File: src/rtl/uart_pkg.sv
// Shared definitions for the APB UART control front-end.
// Holds the register map (offsets and word-select encoding), the CTRL and
// STATUS bit positions, the default baud divisor and the APB phase decode
// used by the top module. No ports; imported by apb_uart_ctrl and
// uart_baud_div.
package uart_pkg;

  // Byte offsets of the four 32-bit registers
  localparam logic [3:0] OFF_DATA   = 4'h0;
  localparam logic [3:0] OFF_DIV    = 4'h4;
  localparam logic [3:0] OFF_CTRL   = 4'h8;
  localparam logic [3:0] OFF_STATUS = 4'hC;

  // Word select as decoded from PADDR[3:2]
  typedef enum logic [1:0] {
    SEL_DATA   = 2'd0,
    SEL_DIV    = 2'd1,
    SEL_CTRL   = 2'd2,
    SEL_STATUS = 2'd3
  } reg_sel_e;

  // APB bus phase as seen in the current cycle
  typedef enum logic [1:0] {
    PH_IDLE   = 2'd0,
    PH_SETUP  = 2'd1,
    PH_ACCESS = 2'd2
  } apb_phase_e;

  // CTRL register layout
  localparam int CTRL_WIDTH       = 7;
  localparam int CTRL_ENABLE      = 0;
  localparam int CTRL_PARITY_EN   = 1;
  localparam int CTRL_PARITY_ODD  = 2;
  localparam int CTRL_STOP2       = 3;
  localparam int CTRL_IE_TX_EMPTY = 4;
  localparam int CTRL_IE_RX_AVAIL = 5;
  localparam int CTRL_IE_ERR      = 6;

  // STATUS register layout
  localparam int ST_TX_FULL      = 0;
  localparam int ST_TX_EMPTY     = 1;
  localparam int ST_RX_EMPTY     = 2;
  localparam int ST_FRAME_ERR    = 3;
  localparam int ST_OVERRUN      = 4;
  localparam int ST_RX_LEVEL_LSB = 8;

  // 50 MHz / (115200 * 16) - 1, rounded
  localparam int DIV_RESET_DEFAULT = 26;

endpackage

File: src/rtl/uart_baud_div.sv
// Baud-rate generator for the UART shifters.
// A down-counter reloads from the divisor and produces a one-cycle
// 16x-oversampling enable each time it reaches zero; a 4-bit prescaler
// turns every 16th of those into the bit-rate enable.
// Ports:
//   clk_i, rst_ni          - clock, asynchronous active-low reset
//   enable_i               - run the divider (CTRL.enable)
//   div_i                  - divisor; reload value of the 16x counter
//   restart_i              - reload both counters this cycle (divisor write)
//   baud_tick_o            - one-cycle bit-rate enable
//   baud_tick_16x_o        - one-cycle 16x oversampling enable
module uart_baud_div
  import uart_pkg::*;
#(
  parameter int DIV_WIDTH = 16,
  parameter int DIV_RESET = DIV_RESET_DEFAULT
) (
  input  logic                 clk_i,
  input  logic                 rst_ni,
  input  logic                 enable_i,
  input  logic [DIV_WIDTH-1:0] div_i,
  input  logic                 restart_i,
  output logic                 baud_tick_o,
  output logic                 baud_tick_16x_o
);

  logic [DIV_WIDTH-1:0] cnt_q, cnt_d;
  logic [3:0]           pre_q, pre_d;
  logic                 hold;
  logic                 tick16;

  // While disabled or being restarted the divider sits at its reload point,
  // so the first tick after release comes a full DIV+1 cycles later. The
  // restart input carries the new divisor on div_i in the same cycle, so the
  // reload picks up the value being written rather than the old one.
  always_comb begin
    hold   = !enable_i || restart_i;
    tick16 = !hold && (cnt_q == '0);
    cnt_d  = cnt_q;
    pre_d  = pre_q;
    if (hold) begin
      cnt_d = div_i;
      pre_d = 4'd0;
    end else if (tick16) begin
      cnt_d = div_i;
      pre_d = pre_q + 4'd1;
    end else begin
      cnt_d = cnt_q - DIV_WIDTH'(1);
    end
  end

  always_ff @(posedge clk_i or negedge rst_ni) begin
    if (!rst_ni) begin
      cnt_q <= DIV_WIDTH'(DIV_RESET);
      pre_q <= 4'd0;
    end else begin
      cnt_q <= cnt_d;
      pre_q <= pre_d;
    end
  end

  // The prescaler counts 16x ticks already taken, so the 16th one lands
  // while it still reads 15.
  assign baud_tick_16x_o = tick16;
  assign baud_tick_o     = tick16 && (pre_q == 4'hF);

endmodule

File: src/rtl/apb_uart_ctrl.sv
// APB3 control front-end for the UART subsystem.
// Decodes a four-register map (DATA, DIV, CTRL, STATUS), inserts a fixed
// number of wait states per access, flags illegal accesses with PSLVERR,
// keeps sticky receiver error flags and raises a maskable level interrupt.
// Drives the TX/RX FIFO handshakes, the baud enables and the frame format.
// Ports:
//   PCLK, PRESETn                          - clock, async active-low reset
//   PADDR/PSEL/PENABLE/PWRITE/PWDATA       - APB request
//   PREADY/PRDATA/PSLVERR                  - APB response
//   tx_wr_en, tx_wdata, tx_full, tx_level  - TX FIFO push side
//   rx_rd_en, rx_rdata, rx_empty, rx_level - RX FIFO pop side (show-ahead)
//   rx_frame_err, rx_overrun               - receiver error pulses
//   baud_tick, baud_tick_16x               - shifter enables
//   cfg_parity_en, cfg_parity_odd, cfg_stop2 - frame format
//   irq                                    - registered level interrupt
module apb_uart_ctrl
  import uart_pkg::*;
#(
  parameter int ADDR_WIDTH  = 4,
  parameter int DATA_WIDTH  = 32,
  parameter int WAIT_STATES = 0,
  parameter int DIV_WIDTH   = 16,
  parameter int DIV_RESET   = DIV_RESET_DEFAULT,
  parameter int FIFO_AW     = 4
) (
  input  logic                  PCLK,
  input  logic                  PRESETn,
  input  logic [ADDR_WIDTH-1:0] PADDR,
  input  logic                  PSEL,
  input  logic                  PENABLE,
  input  logic                  PWRITE,
  input  logic [DATA_WIDTH-1:0] PWDATA,
  output logic                  PREADY,
  output logic [DATA_WIDTH-1:0] PRDATA,
  output logic                  PSLVERR,
  output logic                  tx_wr_en,
  output logic [7:0]            tx_wdata,
  input  logic                  tx_full,
  input  logic [FIFO_AW:0]      tx_level,
  output logic                  rx_rd_en,
  input  logic [7:0]            rx_rdata,
  input  logic                  rx_empty,
  input  logic [FIFO_AW:0]      rx_level,
  input  logic                  rx_frame_err,
  input  logic                  rx_overrun,
  output logic                  baud_tick,
  output logic                  baud_tick_16x,
  output logic                  cfg_parity_en,
  output logic                  cfg_parity_odd,
  output logic                  cfg_stop2,
  output logic                  irq
);

  localparam logic [3:0] WAIT_LIMIT = 4'(WAIT_STATES);

  apb_phase_e            phase;
  reg_sel_e              regSel;
  logic                  waitDone;
  logic                  completion;
  logic                  misaligned;
  logic                  accErr;
  logic                  doWrite;
  logic                  doRead;
  logic                  divWrite;
  logic                  w1cFrame;
  logic                  w1cOverrun;
  logic                  txEmpty;
  logic [DATA_WIDTH-1:0] rdWord;

  logic [3:0]            waitCnt_q, waitCnt_d;
  logic [DIV_WIDTH-1:0]  div_q, div_d;
  logic [CTRL_WIDTH-1:0] ctrl_q, ctrl_d;
  logic                  frameErr_q, frameErr_d;
  logic                  overrun_q, overrun_d;
  logic                  irq_q, irq_d;

  // Only PADDR[3:0] and the low data bits matter; the rest is deliberately
  // left unconnected.
  logic unusedBits;
  assign unusedBits = ^{PADDR, PWDATA};

  // Bus phase decode. Reset is folded in so that, while PRESETn is low, the
  // combinational response and FIFO strobes read as idle even if the master
  // keeps PSEL/PENABLE up.
  always_comb begin
    phase = PH_IDLE;
    if (PRESETn && PSEL) begin
      phase = PENABLE ? PH_ACCESS : PH_SETUP;
    end
  end

  // The counter only ever climbs to WAIT_LIMIT inside an access phase and is
  // zero everywhere else, so an equality test is enough to end the wait.
  always_comb begin
    waitDone  = (waitCnt_q == WAIT_LIMIT);
    waitCnt_d = '0;
    if (phase == PH_ACCESS && !waitDone) begin
      waitCnt_d = waitCnt_q + 4'd1;
    end
  end

  assign PREADY     = !(phase == PH_ACCESS && !waitDone);
  assign completion = (phase == PH_ACCESS) && waitDone;

  // Access legality: misaligned offsets always fail; DATA fails when the
  // FIFO on the relevant side cannot take part in the transfer.
  always_comb begin
    regSel     = reg_sel_e'(PADDR[3:2]);
    misaligned = |PADDR[1:0];
    accErr     = misaligned;
    if (!misaligned && regSel == SEL_DATA) begin
      accErr = PWRITE ? tx_full : rx_empty;
    end
  end

  assign doWrite = completion && PWRITE && !accErr;
  assign doRead  = completion && !PWRITE && !accErr;
  assign txEmpty = (tx_level == '0);

  // Read data mux; this is the longest combinational path in the block.
  always_comb begin
    rdWord = '0;
    case (regSel)
      SEL_DATA:   rdWord[7:0] = rx_rdata;
      SEL_DIV:    rdWord[DIV_WIDTH-1:0] = div_q;
      SEL_CTRL:   rdWord[CTRL_WIDTH-1:0] = ctrl_q;
      SEL_STATUS: begin
        rdWord[ST_TX_FULL]   = tx_full;
        rdWord[ST_TX_EMPTY]  = txEmpty;
        rdWord[ST_RX_EMPTY]  = rx_empty;
        rdWord[ST_FRAME_ERR] = frameErr_q;
        rdWord[ST_OVERRUN]   = overrun_q;
        rdWord[ST_RX_LEVEL_LSB +: FIFO_AW+1] = rx_level;
      end
    endcase
  end

  assign PRDATA   = doRead ? rdWord : '0;
  assign PSLVERR  = completion && accErr;
  assign tx_wr_en = doWrite && regSel == SEL_DATA;
  assign tx_wdata = PWDATA[7:0];
  assign rx_rd_en = doRead && regSel == SEL_DATA;

  // Register writes and sticky flags. A receiver pulse in the same cycle as
  // a W1C keeps its flag set, so an error can never be lost to a clear. The
  // interrupt looks at the next-state flags so it follows a pulse or a clear
  // by exactly one cycle.
  always_comb begin
    div_d      = div_q;
    ctrl_d     = ctrl_q;
    divWrite   = 1'b0;
    w1cFrame   = 1'b0;
    w1cOverrun = 1'b0;
    if (doWrite) begin
      case (regSel)
        SEL_DIV: begin
          div_d    = PWDATA[DIV_WIDTH-1:0];
          divWrite = 1'b1;
        end
        SEL_CTRL:   ctrl_d = PWDATA[CTRL_WIDTH-1:0];
        SEL_STATUS: begin
          w1cFrame   = PWDATA[ST_FRAME_ERR];
          w1cOverrun = PWDATA[ST_OVERRUN];
        end
        default: ;
      endcase
    end
    frameErr_d = (frameErr_q && !w1cFrame) || rx_frame_err;
    overrun_d  = (overrun_q && !w1cOverrun) || rx_overrun;
    irq_d = (ctrl_q[CTRL_IE_TX_EMPTY] && txEmpty)
         || (ctrl_q[CTRL_IE_RX_AVAIL] && !rx_empty)
         || (ctrl_q[CTRL_IE_ERR] && (frameErr_d || overrun_d));
  end

  always_ff @(posedge PCLK or negedge PRESETn) begin
    if (!PRESETn) begin
      waitCnt_q  <= '0;
      div_q      <= DIV_WIDTH'(DIV_RESET);
      ctrl_q     <= '0;
      frameErr_q <= 1'b0;
      overrun_q  <= 1'b0;
      irq_q      <= 1'b0;
    end else begin
      waitCnt_q  <= waitCnt_d;
      div_q      <= div_d;
      ctrl_q     <= ctrl_d;
      frameErr_q <= frameErr_d;
      overrun_q  <= overrun_d;
      irq_q      <= irq_d;
    end
  end

  assign irq            = irq_q;
  assign cfg_parity_en  = ctrl_q[CTRL_PARITY_EN];
  assign cfg_parity_odd = ctrl_q[CTRL_PARITY_ODD];
  assign cfg_stop2      = ctrl_q[CTRL_STOP2];

  // The divider is handed the next-state divisor so a write reloads the
  // counter with the value being written in the same cycle.
  uart_baud_div #(
    .DIV_WIDTH (DIV_WIDTH),
    .DIV_RESET (DIV_RESET)
  ) uBaudDiv (
    .clk_i           (PCLK),
    .rst_ni          (PRESETn),
    .enable_i        (ctrl_q[CTRL_ENABLE]),
    .div_i           (div_d),
    .restart_i       (divWrite),
    .baud_tick_o     (baud_tick),
    .baud_tick_16x_o (baud_tick_16x)
  );

endmodule

File: config.mk
export PLATFORM = asap7
export DESIGN_NAME = apb_uart_ctrl
export DESIGN_NICKNAME = d
export VERILOG_FILES = /design/src/rtl/uart_pkg.sv /design/src/rtl/uart_baud_div.sv /design/src/rtl/apb_uart_ctrl.sv
export SDC_FILE = /design/constraint.sdc
export NUM_CORES = 1
export LEC_CHECK = 0
export BUFFER_PORTS_ARGS = -buffer_cell BUFx4_ASAP7_75t_R
export CORE_ASPECT_RATIO = 1.1
export CORE_MARGIN = 2
export CORE_UTILIZATION = 57
export CORNER = BC
export CTS_CLUSTER_DIAMETER = 50
export DETAILED_ROUTE_END_ITERATION = 10
export PLACE_DENSITY = 0.87
export SYNTH_ARGS = -nofsm -noshare
export SYNTH_HDL_FRONTEND = slang
export SYNTH_SLANG_ARGS = --single-unit
File: constraint.sdc
# times in ps, capacitances in fF
create_clock -name PCLK -period 400 [get_ports PCLK]
set_clock_uncertainty 15 [all_clocks]
set_input_delay 80 -clock PCLK [delete_from_list [all_inputs] [get_ports PCLK]]
set_output_delay 80 -clock PCLK [all_outputs]
set_load 2 [all_outputs]
File: asap7_excerpts/config.mk
# Excerpt of asap7/config.mk
# The design's config.mk overrides what is set with ?=.
export DONT_USE_CELLS          = *x1p*_ASAP7* *xp*_ASAP7*
export DONT_USE_CELLS          += SDF* ICG*
export PLACE_DENSITY ?= 0.60
export MIN_ROUTING_LAYER       ?= M2
export MIN_CLK_ROUTING_LAYER   ?= M4
export MAX_ROUTING_LAYER       ?= M7
File: asap7_excerpts/tech.lef
# Excerpt of asap7/lef/asap7_tech_1x_201209.lef
LAYER M2
  TYPE ROUTING ;
  DIRECTION HORIZONTAL ;
  WIDTH 0.018 ;
  PITCH 0.045 0.036 ;
END M2
LAYER M3
  TYPE ROUTING ;
  DIRECTION VERTICAL ;
  PITCH 0.036 ;
  WIDTH 0.018 ;
END M3
LAYER M4
  TYPE ROUTING ;
  DIRECTION HORIZONTAL ;
  PITCH 0.048 ;
  WIDTH 0.024 ;
END M4
LAYER M5
  TYPE ROUTING ;
  DIRECTION VERTICAL ;
  PITCH 0.048 ;
  WIDTH 0.024 ;
END M5
LAYER M6
  TYPE ROUTING ;
  DIRECTION HORIZONTAL ;
  PITCH 0.064 ;
  WIDTH 0.032 ;
END M6
LAYER M7
  TYPE ROUTING ;
  DIRECTION VERTICAL ;
  PITCH 0.064 ;
  WIDTH 0.032 ;
  TYPE ROUTING ;
  DIRECTION VERTICAL ;
END M7
# Excerpt of asap7/lef/asap7sc7p5t_28_R_1x_220121a.lef
SITE asap7sc7p5t
  CLASS CORE ;
  SIZE 0.054 BY 0.270 ;
END asap7sc7p5t
File: asap7_excerpts/setRC.tcl
# Excerpt of asap7/setRC.tcl
# Resistance in kohm and capacitance in fF, per um of wire. Final timing uses extracted values instead.
set_layer_rc -layer M2 -resistance 4.62311E-02 -capacitance 1.84542E-01
set_layer_rc -layer M3 -resistance 3.63251E-02 -capacitance 1.53955E-01
set_layer_rc -layer M4 -resistance 2.03083E-02 -capacitance 1.89434E-01
set_layer_rc -layer M5 -resistance 1.93005E-02 -capacitance 1.71593E-01
set_layer_rc -layer M6 -resistance 1.18619E-02 -capacitance 1.76146E-01
set_layer_rc -layer M7 -resistance 1.25311E-02 -capacitance 1.47030E-01
set_wire_rc -signal -resistance 3.23151E-02 -capacitance 1.73323E-01
set_wire_rc -clock -resistance 5.13971E-02 -capacitance 1.44549E-01
File: asap7_excerpts/cells.lib
/* Excerpt of the cell library that the flow read, with its values unchanged. Cells: for some kinds
   of gate, the type with the most total area after synthesis of the first run. Some cells of the
   worst setup path after layout of the first run are included. Delay tables are given for some arcs
   of that path, cut to the rows and columns near its slews and loads. All files have the units and
   conditions of the first. Other cells, attributes and tables are omitted. */
/* asap7/lib/NLDM/asap7sc7p5t_INVBUF_RVT_FF_nldm_220122.lib.gz */
library (asap7sc7p5t_INVBUF_RVT_FF_nldm_211120) {
  delay_model : table_lookup;
  capacitive_load_unit (1,ff);
  leakage_power_unit : "1pW";
  time_unit : "1ps";
  voltage_unit : "1V";
  input_threshold_pct_fall : 50;
  input_threshold_pct_rise : 50;
  nom_temperature : 0;
  nom_voltage : 0.77;
  output_threshold_pct_fall : 50;
  output_threshold_pct_rise : 50;
  slew_lower_threshold_pct_fall : 10;
  slew_lower_threshold_pct_rise : 10;
  slew_upper_threshold_pct_fall : 90;
  slew_upper_threshold_pct_rise : 90;
  operating_conditions (PVT_0P77V_0C) {
    process : 1;
    temperature : 0;
    voltage : 0.77;
  }
  lu_table_template (delay_template_7x7_x1) {
    variable_1 : input_net_transition;
    variable_2 : total_output_net_capacitance;
  }
  cell (BUFx2_ASAP7_75t_R) {
    area : 0.0729;
    leakage_power () {
      value : 86.9786;
    }
    pin (Y) {
      direction : output;
      function : "A";
      max_capacitance : 92.16;
    }
    pin (A) {
      direction : input;
      capacitance : 0.577042;
    }
  }
  cell (BUFx4_ASAP7_75t_R) {
    area : 0.10206;
    pin (Y) {
      direction : output;
      function : "A";
      max_capacitance : 184.32;
      timing () {
        related_pin : "A";
        timing_sense : positive_unate;
        timing_type : combinational;
        cell_fall (delay_template_7x7_x1) {
          index_1 ("5, 10");
          index_2 ("2.88, 5.76, 11.52, 23.04");
          values ( \
            "18.9473, 21.5124, 25.7711, 33.1743", \
            "20.4529, 23.065, 27.3391, 34.754" \
          );
        }
      }
    }
    pin (A) {
      direction : input;
      capacitance : 0.581966;
    }
  }
  cell (INVx1_ASAP7_75t_R) {
    area : 0.04374;
    pin (Y) {
      direction : output;
      function : "!A";
      max_capacitance : 46.08;
      timing () {
        related_pin : "A";
        timing_sense : negative_unate;
        timing_type : combinational;
        cell_rise (delay_template_7x7_x1) {
          index_1 ("20, 40, 80");
          index_2 ("1.44, 2.88");
          values ( \
            "11.5546, 16.0743", \
            "15.3862, 21.4407", \
            "20.7902, 28.861" \
          );
        }
      }
    }
    pin (A) {
      direction : input;
      capacitance : 0.683716;
    }
  }
}
/* asap7/lib/NLDM/asap7sc7p5t_OA_RVT_FF_nldm_211120.lib.gz */
library (asap7sc7p5t_OA_RVT_FF_nldm_211120) {
  cell (OA21x2_ASAP7_75t_R) {
    area : 0.10206;
    leakage_power () {
      value : 118.393;
    }
    pin (Y) {
      direction : output;
      function : "(A1 * B) + (A2 * B)";
      max_capacitance : 92.16;
    }
    pin (A1) {
      direction : input;
      capacitance : 0.618357;
    }
    pin (A2) {
      direction : input;
      capacitance : 0.64849;
    }
    pin (B) {
      direction : input;
      capacitance : 0.636321;
    }
  }
}
/* asap7/lib/NLDM/asap7sc7p5t_SIMPLE_RVT_FF_nldm_211120.lib.gz */
library (asap7sc7p5t_SIMPLE_RVT_FF_nldm_250407) {
  lu_table_template (delay_template_7x7) {
    variable_1 : input_net_transition;
    variable_2 : total_output_net_capacitance;
  }
  cell (AND3x1_ASAP7_75t_R) {
    area : 0.08748;
    pin (Y) {
      direction : output;
      function : "(A * B * C)";
      max_capacitance : 46.08;
      timing () {
        related_pin : "B";
        timing_sense : positive_unate;
        timing_type : combinational;
        cell_fall (delay_template_7x7) {
          index_1 ("20, 40");
          index_2 ("0.72, 1.44");
          values ( \
            "15.1641, 17.1399", \
            "18.8253, 20.8739" \
          );
        }
      }
    }
    pin (A) {
      direction : input;
      capacitance : 0.653322;
    }
    pin (B) {
      direction : input;
      capacitance : 0.612447;
    }
    pin (C) {
      direction : input;
      capacitance : 0.645417;
    }
  }
  cell (AND4x1_ASAP7_75t_R) {
    area : 0.10206;
    cell_leakage_power : 60.849;
    leakage_power () {
      value : 60.849;
    }
    pin (Y) {
      direction : output;
      function : "(A * B * C * D)";
      max_capacitance : 46.08;
    }
    pin (A) {
      direction : input;
      capacitance : 0.65759;
    }
    pin (B) {
      direction : input;
      capacitance : 0.613859;
    }
    pin (C) {
      direction : input;
      capacitance : 0.612111;
    }
    pin (D) {
      direction : input;
      capacitance : 0.630056;
    }
  }
  cell (NAND2x1_ASAP7_75t_R) {
    area : 0.08748;
    pin (Y) {
      direction : output;
      function : "(!A) + (!B)";
      max_capacitance : 46.08;
      timing () {
        related_pin : "B";
        timing_sense : negative_unate;
        timing_type : combinational;
        cell_fall (delay_template_7x7) {
          index_1 ("10, 20, 40");
          index_2 ("5.76, 11.52");
          values ( \
            "16.9149, 28.5445", \
            "19.9753, 31.6101", \
            "25.3686, 37.7962" \
          );
        }
      }
    }
    pin (A) {
      direction : input;
      capacitance : 1.07898;
    }
    pin (B) {
      direction : input;
      capacitance : 1.08055;
    }
  }
  cell (OR4x1_ASAP7_75t_R) {
    area : 0.10206;
    pin (Y) {
      direction : output;
      function : "(A) + (B) + (C) + (D)";
      max_capacitance : 46.08;
      timing () {
        related_pin : "B";
        timing_sense : positive_unate;
        timing_type : combinational;
        cell_fall (delay_template_7x7) {
          index_1 ("40, 80, 160");
          index_2 ("0.72, 1.44, 2.88, 5.76");
          values ( \
            "30.6761, 33.656, 38.4304, 46.4657", \
            "36.7553, 39.7957, 44.6894, 52.8877", \
            "47.0093, 50.2154, 55.2873, 63.6032" \
          );
        }
      }
    }
    pin (A) {
      direction : input;
      capacitance : 0.65693;
    }
    pin (B) {
      direction : input;
      capacitance : 0.613645;
    }
    pin (C) {
      direction : input;
      capacitance : 0.612334;
    }
    pin (D) {
      direction : input;
      capacitance : 0.630443;
    }
  }
  cell (OR5x1_ASAP7_75t_R) {
    area : 0.11664;
    cell_leakage_power : 60.5018;
    leakage_power () {
      value : 60.5018;
    }
    pin (Y) {
      direction : output;
      function : "(A) + (B) + (C) + (D) + (E)";
      max_capacitance : 46.08;
    }
    pin (A) {
      direction : input;
      capacitance : 0.56734;
    }
    pin (B) {
      direction : input;
      capacitance : 0.522478;
    }
    pin (C) {
      direction : input;
      capacitance : 0.520474;
    }
    pin (D) {
      direction : input;
      capacitance : 0.52088;
    }
    pin (E) {
      direction : input;
      capacitance : 0.561649;
    }
  }
}
/* asap7/lib/NLDM/asap7sc7p5t_SEQ_RVT_FF_nldm_220123.lib */
library (asap7sc7p5t_SEQ_RVT_FF_nldm_220123) {
  cell (DFFASRHQNx1_ASAP7_75t_R) {
    area : 0.37908;
    leakage_power () {
      value : 190.671;
    }
    pin (QN) {
      direction : output;
      function : "IQN";
      max_capacitance : 46.08;
    }
    pin (CLK) {
      direction : input;
      capacitance : 0.503152;
    }
    pin (D) {
      direction : input;
      capacitance : 0.623429;
    }
    pin (RESETN) {
      direction : input;
      capacitance : 0.802909;
    }
    pin (SETN) {
      direction : input;
      capacitance : 1.16446;
    }
    ff (IQN,IQNN) {
      clear : "!SETN";
      clocked_on : "CLK";
      next_state : "!D";
      preset : "!RESETN";
    }
  }
}
# Yosys cells after proc, flatten, opt, wreduce, memory -nomap -nowiden
# Cells that the tools add are included.
op_classes:
  n_addsub: 3
  eq_ne: 5
  n_mux: 23
  n_reduce_logical: 41
op_table:
  columns: ["cell", "n"]
  rows:
  - ["2-to-1 mux 16 bit", 5]
  - ["one-hot mux 5 bit (4 select lines)", 1]
  - ["logical AND 1 bit", 18]
  - ["logical NOT 16 bit", 1]
  - ["subtractor 16 x 1 -> 16 bit (second input constant)", 1]
  - ["2-to-1 mux 4 bit", 3]
  - ["logical NOT 1 bit", 10]
  - ["one-hot mux 5 bit (2 select lines)", 1]
  - ["adder 4 x 1 -> 4 bit (second input constant)", 2]
  - ["2-to-1 mux 1 bit", 8]
  - ["== test 2 bit (second input constant)", 3]
  - ["logical OR 1 bit", 6]
  - ["one-hot mux 2 bit (3 select lines)", 1]
  - ["logical NOT 5 bit", 1]
  - ["== test 4 bit (second input constant)", 1]
  - ["logical NOT 4 bit", 1]
  - ["2-to-1 mux 2 bit", 2]
  - ["2-to-1 mux 3 bit", 1]
  - ["== test 2 x 1 -> 1 bit (second input constant)", 1]
  - ["logical NOT 2 bit", 1]
  - ["one-hot mux 1 bit (2 select lines)", 1]
  - ["AND reduction 2 bit", 1]
  - ["nonzero test 2 bit", 1]
  - ["OR reduction 2 bit", 1]
word_totals:
  regBits: 50
  wordCells: 80

# Longest topological paths before layout
# Gate-level depths: netlist of the first run.
logic_depth:
  ltp_word: 13
  mapped_depth: 7

# Modules after synthesis
# Synthesis of the first run repeated with hierarchy kept, for this count alone.
unflattened:
  hier_cells: 362
  area_unflattened_um2: 47.866
modules_own_cells:
  columns: ["mod", "n_inst", "cells_per_inst", "area_per_inst_um2"]
  rows:
  - ["apb_uart_ctrl", 1, 247, 30.399]
  - ["uart_baud_div", 1, 115, 17.467]

# Worst setup path before layout of the first run
# Ideal clock, no wire load.
synth_path:
  kind: "input-to-output"
  from: "in PADDR[0]"
  to: "out PRDATA[11]"
  t_arrival_ps: 218.6
  required_time_ps: 305.0
  slack_ps: 86.4
  stages: 6
  cell_sequence: "OR2x2 -> BUFx2 -> AOI21x1 -> AND3x1 -> BUFx2 -> AND3x1"
synth_between:
  elab_chain_len: 7
synth_rtl:
  columns: ["element", "line", "source"]
  rows:
  - ["from (decl)", "apb_uart_ctrl.sv:28", "input logic [ADDR_WIDTH-1:0] PADDR,"]
  - ["OR reduction 2 bit (*)", "apb_uart_ctrl.sv:109", "misaligned = |PADDR[1:0];"]
  - ["logical NOT 1 bit", "apb_uart_ctrl.sv:111", "if (!misaligned && regSel == SEL_DATA) begin"]
  - ["logical AND 1 bit", "apb_uart_ctrl.sv:111", null]
  - ["2-to-1 mux 1 bit (*)", "apb_uart_ctrl.sv:111", null]
  - ["logical NOT 1 bit (*)", "apb_uart_ctrl.sv:117", "assign doRead = completion && !PWRITE && !accErr;"]
  - ["logical AND 1 bit (*)", "apb_uart_ctrl.sv:117", null]
  - ["2-to-1 mux 16 bit (*)", "apb_uart_ctrl.sv:138", "assign PRDATA = doRead ? rdWord : '0;"]
  - ["to (decl)", "apb_uart_ctrl.sv:34", "output logic [DATA_WIDTH-1:0] PRDATA,"]
# Every way passes the cells marked *; elsewhere a longest branch is shown, timed or not.

# Worst setup path in the final report of the first run
layout_path:
  from: "in PADDR[3]"
  to: "out baud_tick_16x"
layout_between:
  elab_chain_len: 9
  word_cells_on_any_way: 11
  classes_between: "1 x eq/ne; 3 x mux; 7 x reduce/logical"
layout_rtl:
  columns: ["element", "line", "source"]
  rows:
  - ["logical NOT 2 bit", "apb_uart_ctrl.sv:111", null]
  - ["logical AND 1 bit", "apb_uart_ctrl.sv:111", null]
  - ["2-to-1 mux 1 bit", "apb_uart_ctrl.sv:111", null]
  - ["logical NOT 1 bit", "apb_uart_ctrl.sv:116", "assign doWrite = completion && PWRITE && !accErr;"]
  - ["logical AND 1 bit", "apb_uart_ctrl.sv:116", null]
  - ["2-to-1 mux 1 bit (*)", "apb_uart_ctrl.sv:154", "if (doWrite) begin"]
  - ["logical OR 1 bit (*)", "uart_baud_div.sv:37", "hold = !enable_i || restart_i;"]
  - ["logical NOT 1 bit (*)", "uart_baud_div.sv:38", "tick16 = !hold && (cnt_q == '0);"]
  - ["logical AND 1 bit (*)", "uart_baud_div.sv:38", null]
  - ["to (decl)", "apb_uart_ctrl.sv:47", "output logic baud_tick_16x,"]
# Marks and branches as above.

# Use of the excerpt's cells after synthesis of the first run
synth_cells_by_type:
  columns: ["cell_type", "n", "area_um2"]
  rows:
  - ["DFFASRHQNx1", 50, 18.954]
  - ["OA21x2", 30, 3.062]
  - ["BUFx2", 41, 2.989]
  - ["AND4x1", 25, 2.552]
  - ["OR5x1", 18, 2.100]
  - ["AND3x1", 21, 1.837]
  - ["INVx1", 34, 1.487]
  - ["NAND2x1", 16, 1.400]
  - ["OR4x1", 1, 0.102]
  - ["other types (27)", 124, 13.822]
  - ["all cells", 360, 48.304]

# Slew, load and delay along the final worst setup path of the first run
# With extracted wires. A load is pins plus wire; the timer also models wire resistance, so a delay can differ from the table's value at that load.
layout_path_start:
  kind: "input-to-output"
  input_arrival_ps: 80.0
layout_path_arcs:
  columns: ["cell_type", "pins", "edge_in_out", "input_wire_delay_ps", "in_slew_ps", "fanout", "load_fF", "arc_delay_ps"]
  rows:
  - ["BUFx4", "A->Y", "fall->fall", 0.0, 0.2, 15, 12.08, 23.6]
  - ["INVx1", "A->Y", "fall->rise", 2.9, 23.6, 2, 1.85, 13.6]
  - ["NAND2x1", "B->Y", "rise->fall", 0.1, 17.1, 16, 10.92, 28.6]
  - ["OR4x1", "B->Y", "fall->fall", 0.6, 54.8, 2, 2.65, 39.7]
  - ["BUFx3", "A->Y", "fall->fall", 0.4, 21.1, 20, 15.47, 27.2]
  - ["AND3x1", "B->Y", "fall->fall", 5.2, 35.1, 1, 0.62, 17.7]
  - ["BUFx4", "A->Y", "fall->fall", 0.0, 7.7, 1, 2.20, 19.1]
layout_path_end:
  t_arrival_ps: 259.1
  required_time_ps: 305.0
  slack_ps: 45.9

==> impl_summary.log, run 1 <==
INFO  metric status = completed
INFO  metric syn_area_per_cell = 0.134 um^2
INFO  metric number_of_slew_limit_violations_in_the_final_report = 0
INFO  metric post_cts_hold_buffer_count = 0
INFO  metric initial_core_utilization = 58.8%
INFO  metric yosysUniqueCellTypes = 36
INFO  metric ir_drop = 4.34 mV
INFO  metric power.leakage = 0.0338 uW
INFO  metric netlist_top_cells_area = DFFASRHQNx1_ASAP7_75t_R (39%), OA21x2_ASAP7_75t_R (6.3%), BUFx2_ASAP7_75t_R (6.2%)
INFO  metric drt-total-wl = 1.10 mm
INFO  metric postCtsSetupRepairBufs = 0
INFO  metric synth_warnings = 1
INFO  metric worst-setup-path-type = in -> out
INFO  metric crit_path_max_incr_delay = 40 ps
INFO  metric drv.max_cap_violation_count = 0
INFO  metric global_route.usage.total = 7.53%
INFO  metric final_net_count = 532
INFO  metric clock_latency_late_sink = 43 ps
INFO  metric critPathMostFrequentCell = BUFx4_ASAP7_75t_R
INFO  metric drt_first_pass_iters = 4
INFO  metric synth.ff_latch_count = 50
INFO  metric min_path_type = reg -> reg
INFO  metric seqCellArea = 19.0 um^2
INFO  metric synth_top_area_share = 39.2%
INFO  metric postLayoutCoreUtil = 71.9%
INFO  metric route.vias.total = 3,760
INFO  metric clk_pin_slew_worst_paths = 34 ps
INFO  metric post-synth-top-count-cell = DFFASRHQNx1_ASAP7_75t_R
INFO  metric pin_slew_with_the_least_headroom_to_its_limit = 132 ps
INFO  metric cts_num_sinks = 50
INFO  metric root_buffer = BUFx2_ASAP7_75t_R
INFO  metric clock_tree.htree_level_count = 2
INFO  metric required = 305 ps
INFO  metric drt.antenna.violating_nets = 0
INFO  metric yosys.area_share.simple = 28.1%
INFO  metric rows = 35
INFO  metric cts_max_path_buffers = 2
INFO  metric pin_count = 113
INFO  metric critical_path.max_fanout = 20
INFO  metric design.die.area = 174 um^2
INFO  metric netlist.top_cell.by_area = DFFASRHQNx1_ASAP7_75t_R
INFO  metric hold_path.startpoint = ctrl_q[3]
INFO  metric cts_inserted_buffers = 5
INFO  metric rsz0062_at_grt = no
INFO  metric setup_total_negative_slack = 0 ps
INFO  metric adder_and_majority_cell_fraction_of_the_synthesized_area = 0%
INFO  metric detail_route.iter0.violations = 126
INFO  metric maxSlewHeadroom = 58.8%
INFO  metric multiInputGateArea = 24.1 um^2
INFO  metric worstPathArrival = 259 ps
INFO  metric cts_resized = 0
INFO  metric dominant_delay_contributor_by_cell_family_on_the_critical_path = simple AND/OR/NAND/NOR gates
INFO  metric postSynth.topFlopCell = DFFASRHQNx1_ASAP7_75t_R
INFO  metric synth-xor-area-share = 4.98%
INFO  metric post-route-min-period = 354 ps
INFO  metric place_congestion = 0.545
INFO  metric cp_slowest_cell = OR4x1_ASAP7_75t_R
INFO  metric most_frequent_cells_after_synthesis = DFFASRHQNx1_ASAP7_75t_R (50), BUFx2_ASAP7_75t_R (41), INVx1_ASAP7_75t_R (34)
INFO  metric crit_path_start = PADDR[3]
INFO  metric via_count_of_the_first_global_routing_pass = 3,522
INFO  metric final.fill_count = 440
INFO  metric worstPathCellList = BUFx4 > INVx1 > NAND2x1 > OR4x1 > BUFx3 > AND3x1 > BUFx4
INFO  metric dp.final_hpwl = 870 um
INFO  metric timing.critical_path.from_type = input port
INFO  metric core_area = 82.2 um^2
INFO  metric drc_violations_left = 0
INFO  metric die_x = 12.8 um
INFO  metric drt-m2-wl = 357 um
INFO  metric clock_tree_from_tritoncts = done
INFO  metric place.port_buffers = 80
INFO  metric via_per_inst = 6.96
INFO  metric synth_area = 48.3 um^2
INFO  metric timing.critical_path.to_type = output pin
INFO  metric combinational_family_with_the_most_area_after_synthesis = simple AND/OR/NAND/NOR gates
INFO  metric antennaDiodeCount = 0
INFO  metric dr_wl_m3 = 523 um
INFO  metric setup_viol = 0
INFO  metric timing.rr.start = waitCnt_q[0]
INFO  metric wl_m4 = 148 um
INFO  metric grt_overflow = 0
INFO  metric synthesized_area_fraction_occupied_by_ao_oa_aoi_and_oai_cells = 16.8%
INFO  metric first_pass_grt_wire_length = 1.73 mm
INFO  metric grt_start_max_net_pins = 51
INFO  metric final_min_period_over_clock_period = 88.5%
INFO  metric ys_async_sr_fraction = 100%
INFO  metric drive_above_1_share = 43.6%
INFO  metric fmax = 2.82 GHz
INFO  metric wl_per_cell = 2.04 um
INFO  metric reg2reg_slack = 133 ps
INFO  metric number_of_hold_slack_violations_in_the_final_timing_report = 0
INFO  metric die_h = 13.7 um
INFO  metric place_ws = 50.5 ps
INFO  metric yosysSeqAreaShare = 39.2%
INFO  metric fin_ws = 45.9 ps
INFO  metric path_buf_inv = 4
INFO  metric area_growth = 22.2%
INFO  metric dr.max_layer_used = M5
INFO  metric syn-instance-count = 360
INFO  metric pwr_density_cell = 10,800 nW/um^2
==> report_power, final <==
| part | total [uW] | internal, uW | switching (uW) |
|---|---|---|---|
| sequential | 255 | 209 | 46.2 |
| clock | 110 | 47.3 | 63.0 |
| combinational | 272 | 169 | 103 |
| total | 638 | 425 | 212 |
==> per-layer routing <==
layer | up-vias | track usage (%)
M4 | 64 | 3.83
M7 | - | 0
M6 | 0 | 0
M3 | 291 | 15.0
M5 | 0 | 2.70
M2 | 2009 | 15.4
M1 | 1396 | -
==> cells in the final DEF, fill, tap and decap left out, drive strengths merged, types with 2 or more instances in the layout <==
cell,count
AO21,26
XNOR2,13
INV,35
OR5,18
OR3,3
OA211,10
NOR2,4
AND4,27
TIELO,16
AOI21,6
DFFASRHQN,50
OA21,30
NAND2,17
AND2,21
AND5,7
XOR2,2
TIEHI,50
BUF,93
AND3,22
OR2,14
==> tightest hold or removal path, stage by stage (launching register included) <==
cell and delay [ps]:
DFFASRHQNx1_ASAP7_75t_R 47, NAND2x1_ASAP7_75t_R 7, OA21x2_ASAP7_75t_R 12
==> logic make-up (layout without fill, tap and decap cells) <==
| family | after synthesis | count (layout) |
|---|---|---|
| and+or+nand+nor | 134 | 134 |
| buffers and inverters | 82 | 128 |
| AOI/OAI and AO/OA | 77 | 77 |
| DFF | 50 | 50 |
| xor gates and xnor gates | 15 | 15 |
| other | 2 | 66 |
==> path summary, 6_finish.rpt <==
check | to | depth (start not counted)
setup reg to reg | ctrl_q[3] | 6
setup / recovery | baud_tick_16x | 7
min in group asynchronous | div_q[12] | 2
hold / removal | ctrl_q[3] | 2
hold reg to reg | ctrl_q[3] | 2
max in group asynchronous | div_q[1] | 2
==> metrics by stage <==
| step | instances | total power (uW) | hold slack (ps) | area [um^2] |
|---|---|---|---|---|
| global placement | 532 | 524 | 32.9 | 58.2 |
| CTS | 540 | 636 | 34.9 | 59.0 |
| finish | 540 | 638 | 35.4 | 59.0 |
| global route | 540 | 656 | 35.1 | 59.0 |
| floorplan | 424 | 491 | 31.8 | 51.1 |
| detailed placement | 532 | 529 | 33.3 | 58.2 |
==> flip-flops by register name, indices dropped and copies added, names as in the netlist <==
signal,count
ctrl_q,7
uBaudDiv.pre_q,4
overrun_q,1
irq,1
frameErr_q,1
waitCnt_q,4
uBaudDiv.cnt_q,16
div_q,16
==> final cells by class <==
class                           instances  area share, %
Clock buffer                            7           1.31
Multi-Input combinational cell        226           40.8
Clock inverter                          1          0.148
Inverter                               34           2.52
Tie cell                               66           4.89
Sequential cell                        50           32.1
Timing Repair Buffer                   86           14.7
Tap cell                               70           3.46
(Power assumes the default switching activity.)
==> inputs of run 2 (changes only) <==
--- a/config.mk
+++ b/config.mk
@@ -15,4 +15,6 @@
 export PLACE_DENSITY = 0.87
 export SYNTH_ARGS = -nofsm -noshare
 export SYNTH_HDL_FRONTEND = slang
+export SYNTH_HIERARCHICAL = 1
+export SYNTH_MINIMUM_KEEP_SIZE = 0
 export SYNTH_SLANG_ARGS = --single-unit
==> impl_summary.log, run 2 <==
INFO  metric rsz0062_at_grt = no
INFO  metric min_path_type = reg -> reg
INFO  metric pin_slew_with_the_least_headroom_to_its_limit = 127 ps (-5.11 ps)
INFO  metric worstPathCellList = AND4x1 > NAND2x1 > OR5x1 > INVx1 > INVx1 > AND2x2 > AND5x2 > AND4x1 > BUFx4
INFO  metric final.fill_count = 446 (+1.4%)
INFO  metric most_frequent_cells_after_synthesis = DFFASRHQNx1_ASAP7_75t_R (50), BUFx2_ASAP7_75t_R (38), INVx1_ASAP7_75t_R (38)
INFO  metric power.combinational.fraction = 36.8% (-5.8 points)
INFO  metric grt_overflow = 0 (unchanged)
INFO  metric timing.critical_path.from_type = flop
INFO  metric post-synth-top-count-cell = DFFASRHQNx1_ASAP7_75t_R
INFO  metric number_of_slew_limit_violations_in_the_final_report = 0 (unchanged)
INFO  metric timing.rr.end = uBaudDiv/cnt_q[13]
INFO  metric grt_start_max_net_pins = 51 (unchanged)
INFO  metric post-route-min-period = 376 ps (+22.2 ps)
INFO  metric post_cts_hold_buffer_count = 0 (unchanged)
INFO  metric detail_route.iter0.violations = 103 (-18%)
INFO  metric via_per_inst = 6.74 (-3.2%)
INFO  metric yosysSeqAreaShare = 39.6% (+0.36 points)
INFO  metric setup_viol = 0 (unchanged)
INFO  metric root_buffer = BUFx2_ASAP7_75t_R
INFO  metric postCtsSetupRepairBufs = 0 (unchanged)
INFO  metric postSynth.topFlopCell = DFFASRHQNx1_ASAP7_75t_R
INFO  metric worstPathArrival = 281 ps (+22 ps)
INFO  metric reg2reg_slack = 120 ps (-13 ps)
INFO  metric syn_area_per_cell = 0.132 um^2 (-1.5%)
INFO  metric netlist.top_cell.by_area = DFFASRHQNx1_ASAP7_75t_R
INFO  metric power.leakage = 0.0321 uW (-5.3%)
INFO  metric ir_drop = 2.87 mV (-34%)
INFO  metric clock_tree.htree_level_count = 2 (unchanged)
INFO  metric synth_warnings = 33 (+32)
INFO  metric critical_path.max_fanout = 5 (-75%)
INFO  metric cp_slowest_cell = DFFASRHQNx1_ASAP7_75t_R
INFO  metric netlist_top_cells_area = DFFASRHQNx1_ASAP7_75t_R (40%), AO21x1_ASAP7_75t_R (6.6%), BUFx2_ASAP7_75t_R (5.8%)
INFO  metric die_h = 13.6 um (-0.32%)
INFO  metric setup_total_negative_slack = 0 ps (unchanged)
INFO  metric synth.ff_latch_count = 50 (unchanged)
INFO  metric wl_per_cell = 2.04 um (+0.44%)
INFO  metric switching_power = 202 uW (-5.1%)
INFO  metric core_area = 81.6 um^2 (-0.62%)
INFO  metric final_min_period_over_clock_period = 94.1% (+5.6 points)
INFO  metric number_of_hold_slack_violations_in_the_final_timing_report = 0 (unchanged)
INFO  metric design.die.area = 173 um^2 (-0.63%)
INFO  metric pwr_density_cell = 9840 nW/um^2 (-8.9%)
INFO  metric drt-total-wl = 1.11 mm (+1.2%)
INFO  metric initial_core_utilization = 58.6% (-0.17 points)
INFO  metric cts_resized = 0 (unchanged)
INFO  metric ys_async_sr_fraction = 100% (unchanged)
INFO  metric pin_count = 113 (unchanged)
INFO  metric clock_latency_late_sink = 44 ps (about the same)
INFO  metric crit_path_max_incr_delay = 59 ps (+20 ps)
INFO  metric drc_violations_left = 0 (unchanged)
INFO  metric timing.critical_path.to_type = output pin
INFO  metric status = completed
INFO  metric drt_first_pass_iters = 3 (-1)
INFO  metric place_congestion = 0.565 (+3.7%)
INFO  metric area_growth = 21.8%
INFO  metric via_count_of_the_first_global_routing_pass = 3,406 (-3.3%)
INFO  metric fmax = 2.66 GHz (-5.9%)
INFO  metric mostFrequentLayoutCell = BUFx4_ASAP7_75t_R
INFO  metric hold_path.startpoint = overrun_q
INFO  metric final_net_count = 536 (+0.75%)
INFO  metric rows = 35 (unchanged)
INFO  metric die_x = 12.7 um (-0.31%)
INFO  metric clk_pin_slew_worst_paths = 35 ps (about the same)
INFO  metric layout.cell_area.non_filler = 58.3 um^2 (-1.3%)
INFO  metric holdPathStages = 1 (-1)
INFO  metric route.vias.total = 3,668 (-2.4%)
INFO  metric cell_internal_pwr = 372 uW (-12%)
INFO  metric timing.hold.worst_endpoint = overrun_q
INFO  metric clock_tree_from_tritoncts = done
INFO  metric dp.final_hpwl = 878 um (+0.93%)
INFO  metric required = 305 ps (about the same)
INFO  metric drt.antenna.violating_nets = 0 (unchanged)
INFO  metric portion_of_total_power_attributed_to_the_clock_network = 18.2% (+0.9 points)
INFO  metric syn-instance-count = 362 (+0.56%)
INFO  metric maxSlewHeadroom = 60.4% (+1.6 points)
INFO  metric drv.max_cap_violation_count = 0 (unchanged)
INFO  metric cts_max_path_buffers = 2 (unchanged)
INFO  metric synth_area = 47.9 um^2 (-0.91%)
INFO  metric timing.rr.start = waitCnt_q[0]
INFO  metric detailed_place.area = 57.5 um^2 (-1.2%)
INFO  metric global_route.usage.total = 7.67% (+0.14 points)
INFO  metric antennaDiodeCount = 0 (unchanged)
INFO  metric yosysUniqueCellTypes = 32 (-11%)
INFO  metric first_pass_grt_wire_length = 1.73 mm (-0.12%)
INFO  metric reg2reg_depth = 8 (+2)
INFO  metric drive_above_1_share = 36.3% (-7.3 points)
INFO  metric worst-setup-path-type = reg -> out
INFO  metric switching_share = 35.1% (+1.8 points)
INFO  metric cts_num_sinks = 50 (unchanged)
INFO  metric layout_common_cells = BUFx4_ASAP7_75t_R (80), DFFASRHQNx1_ASAP7_75t_R (50), TIEHIx1_ASAP7_75t_R (50), INVx1_ASAP7_75t_R (38), AO21x1_ASAP7_75t_R (36)
INFO  metric cts_inserted_buffers = 5 (unchanged)
INFO  metric seq_power_share = 45.0% (+4.9 points)
INFO  metric synth_top_area_share = 39.6% (+0.36 points)
INFO  metric place.port_buffers = 80 (unchanged)
INFO  metric registers_with_the_most_flip_flops = div_q (16), uBaudDiv/cnt_q (16), ctrl_q (7)
[run 2: per-stage QoR]
step                total power, uW  hold slack (ps)  worst slack, ps  util (%)  cells
finish                          574             25.9             23.7      71.4    544
global route                    591             27.1             12.9      71.4    544
CTS                             572             26.3             23.9      71.4    544
detailed placement              472             26.6             27.2      70.4    536
global placement                468             26.1             30.0      70.4    536
floorplan                       439             24.6             37.9         -    425
[run 2: worst max path at each step]
stage / start / to / slack, ps / cells after the start
after floorplan: PWRITE / baud_tick / 38 / 11
after global placement: PWRITE / baud_tick / 30 / 11
after detailed placement: PWRITE / baud_tick / 27 / 11
after CTS: waitCnt_q[0] / baud_tick / 24 / 9
after global routing: waitCnt_q[0] / baud_tick / 13 / 9
final: waitCnt_q[0] / baud_tick / 24 / 9
[run 2: critical path, delay by kind of cell (launching register included)]
family,cells,cell delay [ps]
buffers and inverters,3,36
and+or+nand+nor,6,141
DFF,1,59
[run 2: logic make-up after synthesis]
logic type                count (synthesis)  share of synthesized area (%)
AOI/OAI and AO/OA                        88                           19.3
xor gates and xnor gates                 11                           3.69
buffers and inverters                    84                           11.7
DFF                                      50                           39.6
other                                     3                          0.274
and+or+nand+nor                         126                           25.4
[run 2: power by group through the flow]
stage,Combinational [uW],Clock (uW),Sequential (uW)
after floorplan,186,0,253
after global placement,207,0,261
after detailed placement,209,0,263
after CTS,210,105,257
after global routing,219,111,261
final,211,104,258
[run 2: area by class of cell]
cell class	count	area [um^2]	area share (%)
flip-flops and latches	50	19.0	32.5
repair buffers	87	8.78	15.1
inverters	38	1.66	2.85
tie cells	66	2.89	4.95
multi-input cells	225	23.2	39.8
well taps	70	2.04	3.50
clock buffers	6	0.598	1.03
clock inverters	2	0.190	0.325
[run 2: per-layer routing]
| metal | GRT usage, % | routed length [um] | vias up |
|---|---|---|---|
| M4 | 4.56 | 162 | 55 |
| M2 | 15.3 | 358 | 1963 |
| M7 | 0 | 0 | - |
| M6 | 0 | 0 | 0 |
| M1 | - | - | 1367 |
| M5 | 2.48 | 56 | 0 |
| M3 | 15.3 | 533 | 283 |
==> inputs of run 3 (changes only) <==
--- a/config.mk
+++ b/config.mk
@@ -13,6 +13,7 @@
 export CTS_CLUSTER_DIAMETER = 50
 export DETAILED_ROUTE_END_ITERATION = 10
 export PLACE_DENSITY = 0.87
+export RECOVER_POWER = 100
 export SYNTH_ARGS = -nofsm -noshare
 export SYNTH_HDL_FRONTEND = slang
 export SYNTH_HIERARCHICAL = 1
==> impl_summary.log, run 3 (synthesis results as in run 2) <==
INFO  metric drt-total-wl = 1.11 mm (about the same)
INFO  metric drive_above_1_share = 35.9% (-0.42 points)
INFO  metric wl_per_cell = 2.04 um (about the same)
INFO  metric postCtsSetupRepairBufs = 0 (unchanged)
INFO  metric cts_resized = 0 (unchanged)
INFO  metric cts_max_path_buffers = 2 (unchanged)
INFO  metric holdWs = 25.9 ps (+0.00920 ps)
INFO  metric portion_of_total_power_attributed_to_the_clock_network = 18.3% (about the same)
INFO  metric via_per_inst = 6.78 (+0.60%)
INFO  metric cts_num_sinks = 50 (unchanged)
INFO  metric global_route.usage.total = 7.67% (unchanged)
INFO  metric worstPathCellList = AND4x1 > NAND2x1 > OR5x1 > INVx1 > INVx1 > AND2x2 > AND5x1 > AND4x1 > BUFx4
INFO  metric pin_slew_with_the_least_headroom_to_its_limit = 176 ps (+49.5 ps)
INFO  metric timing.critical_path.from_type = flop
INFO  metric grt_start_max_net_pins = 51 (unchanged)
INFO  metric registers_with_the_most_flip_flops = div_q (16), uBaudDiv/cnt_q (16), ctrl_q (7)
INFO  metric pin_count = 113 (unchanged)
INFO  metric detail_route.iter0.violations = 87 (-16%)
INFO  metric place.port_buffers = 80 (unchanged)
INFO  metric grt_overflow = 0 (unchanged)
INFO  metric die_x = 12.7 um (unchanged)
INFO  metric setup_viol = 0 (unchanged)
INFO  metric drt.antenna.violating_nets = 0 (unchanged)
INFO  metric cell_internal_pwr = 371 uW (-0.18%)
INFO  metric core_area = 81.6 um^2 (unchanged)
INFO  metric clk_pin_slew_worst_paths = 35 ps (about the same)
INFO  metric switching_power = 199 uW (-1.4%)
INFO  metric via_count_of_the_first_global_routing_pass = 3,406 (unchanged)
INFO  metric worst-setup-path-type = reg -> out
INFO  metric place_congestion = 0.565 (unchanged)
INFO  metric crit_path_max_incr_delay = 60 ps (about the same)
INFO  metric maxSlewHeadroom = 44.9% (-15 points)
INFO  metric required = 305 ps (about the same)
INFO  metric pwr_density_cell = 9850 nW/um^2 (about the same)
INFO  metric die_h = 13.6 um (unchanged)
INFO  metric final_min_period_over_clock_period = 94.7% (+0.64 points)
INFO  metric reg2reg_depth = 8 (unchanged)
INFO  metric status = completed
INFO  metric antennaDiodeCount = 0 (unchanged)
INFO  metric min_path_type = reg -> reg
INFO  metric post-route-min-period = 379 ps (+2.58 ps)
INFO  metric clock_tree.htree_level_count = 2 (unchanged)
INFO  metric drv.max_cap_violation_count = 0 (unchanged)
INFO  metric number_of_hold_slack_violations_in_the_final_timing_report = 0 (unchanged)
INFO  metric cts_inserted_buffers = 5 (unchanged)
INFO  metric path_buf_inv = 3 (unchanged)
INFO  metric ir_drop = 2.83 mV (-1.6%)
INFO  metric power.combinational.fraction = 36.8% (about the same)
INFO  metric dominant_delay_contributor_by_cell_family_on_the_critical_path = simple AND/OR/NAND/NOR gates
INFO  metric fmax = 2.64 GHz (-0.68%)
INFO  metric dp.final_hpwl = 878 um (unchanged)
INFO  metric timing.critical_path.to_type = output pin
INFO  metric cp_slowest_cell = DFFASRHQNx1_ASAP7_75t_R
INFO  metric switching_share = 34.9% (-0.29 points)
INFO  metric design.die.area = 173 um^2 (unchanged)
INFO  metric rsz0062_at_grt = no
INFO  metric area_growth = 21.0%
INFO  metric final_net_count = 536 (unchanged)
INFO  metric timing.critical_path.depth = 9 (unchanged)
INFO  metric root_buffer = BUFx2_ASAP7_75t_R
INFO  metric holdPathStages = 1 (unchanged)
INFO  metric clock_tree_from_tritoncts = done
INFO  metric seq_power_share = 44.9% (about the same)
INFO  metric worstPathArrival = 284 ps (+3 ps)
INFO  metric layout.cell_area.non_filler = 57.9 um^2 (-0.68%)
INFO  metric first_pass_grt_wire_length = 1.73 mm (unchanged)
INFO  metric drc_violations_left = 0 (unchanged)
INFO  metric power.leakage = 0.0319 uW (-0.58%)
INFO  metric setup_total_negative_slack = 0 ps (unchanged)
INFO  metric detailed_place.area = 57.5 um^2 (unchanged)
INFO  metric initial_core_utilization = 58.6% (unchanged)
INFO  metric number_of_slew_limit_violations_in_the_final_report = 0 (unchanged)
INFO  metric post_cts_hold_buffer_count = 0 (unchanged)
INFO  metric rows = 35 (unchanged)
INFO  metric mostFrequentLayoutCell = BUFx4_ASAP7_75t_R
INFO  metric clock_latency_late_sink = 44 ps (about the same)
INFO  metric drt_first_pass_iters = 3 (unchanged)
INFO  metric layout_common_cells = BUFx4_ASAP7_75t_R (80), DFFASRHQNx1_ASAP7_75t_R (50), TIEHIx1_ASAP7_75t_R (50), INVx1_ASAP7_75t_R (38), AO21x1_ASAP7_75t_R (36)
INFO  metric route.vias.total = 3,690 (+0.60%)
INFO  metric critical_path.max_fanout = 5 (unchanged)
## run 3: changes by cell type in the layout (fill, tap and decap cells not counted)
cell	delta
BUFx2_ASAP7_75t_R	+3
BUFx3_ASAP7_75t_R	-3
AND5x1_ASAP7_75t_R	+2
AND5x2_ASAP7_75t_R	-2
## run 3: final timing paths
check | slack [ps] | to | start
worst max-delay path | 21 | baud_tick | waitCnt_q[0]
worst min-delay path | 26 | overrun_q | overrun_q
worst max register to register | 120 | uBaudDiv/cnt_q[13] | waitCnt_q[0]
worst min register to register | 26 | overrun_q | overrun_q
max in group asynchronous | 234 | div_q[3] | PRESETn
min in group asynchronous | 64 | waitCnt_q[1] | PRESETn
## run 3: layout make-up
type	count	area, um^2
Tie cell	66	2.89
Tap cell	70	2.04
Clock buffer	6	0.598
Sequential cell	50	19.0
Clock inverter	2	0.190
Multi-Input combinational cell	225	22.8
Timing Repair Buffer	87	8.73
Inverter	38	1.66
Fill cell	449	23.8
## run 3: stage by stage
step / instances / utilization [%] / setup WS (ps) / power, uW
after floorplan: 425 / - / 37.9 / 439
after global placement: 536 / 70.4 / 30.0 / 468
after global routing: 544 / 70.9 / 8.98 / 587
final: 544 / 70.9 / 21.1 / 570
after CTS: 544 / 71.4 / 23.9 / 572
after detailed placement: 536 / 70.4 / 27.2 / 472
## run 3: metal layers
layer,GRT usage [%],wire length (um),share of wire [%],vias to the layer above
M7,0,0,0,-
M6,0,0,0,0
M5,2.48,56,5.0,0
M4,4.56,164,15,53
M3,15.3,530,48,283
M2,15.3,360,32,1987
M1,-,-,-,1367
## run 3: power by group through the flow
stage,Sequential [uW],Combinational [uW],Clock (uW)
finish,256,210,104
global route,259,218,111
CTS,257,210,105
detailed placement,263,209,0
global placement,261,207,0
floorplan,253,186,0
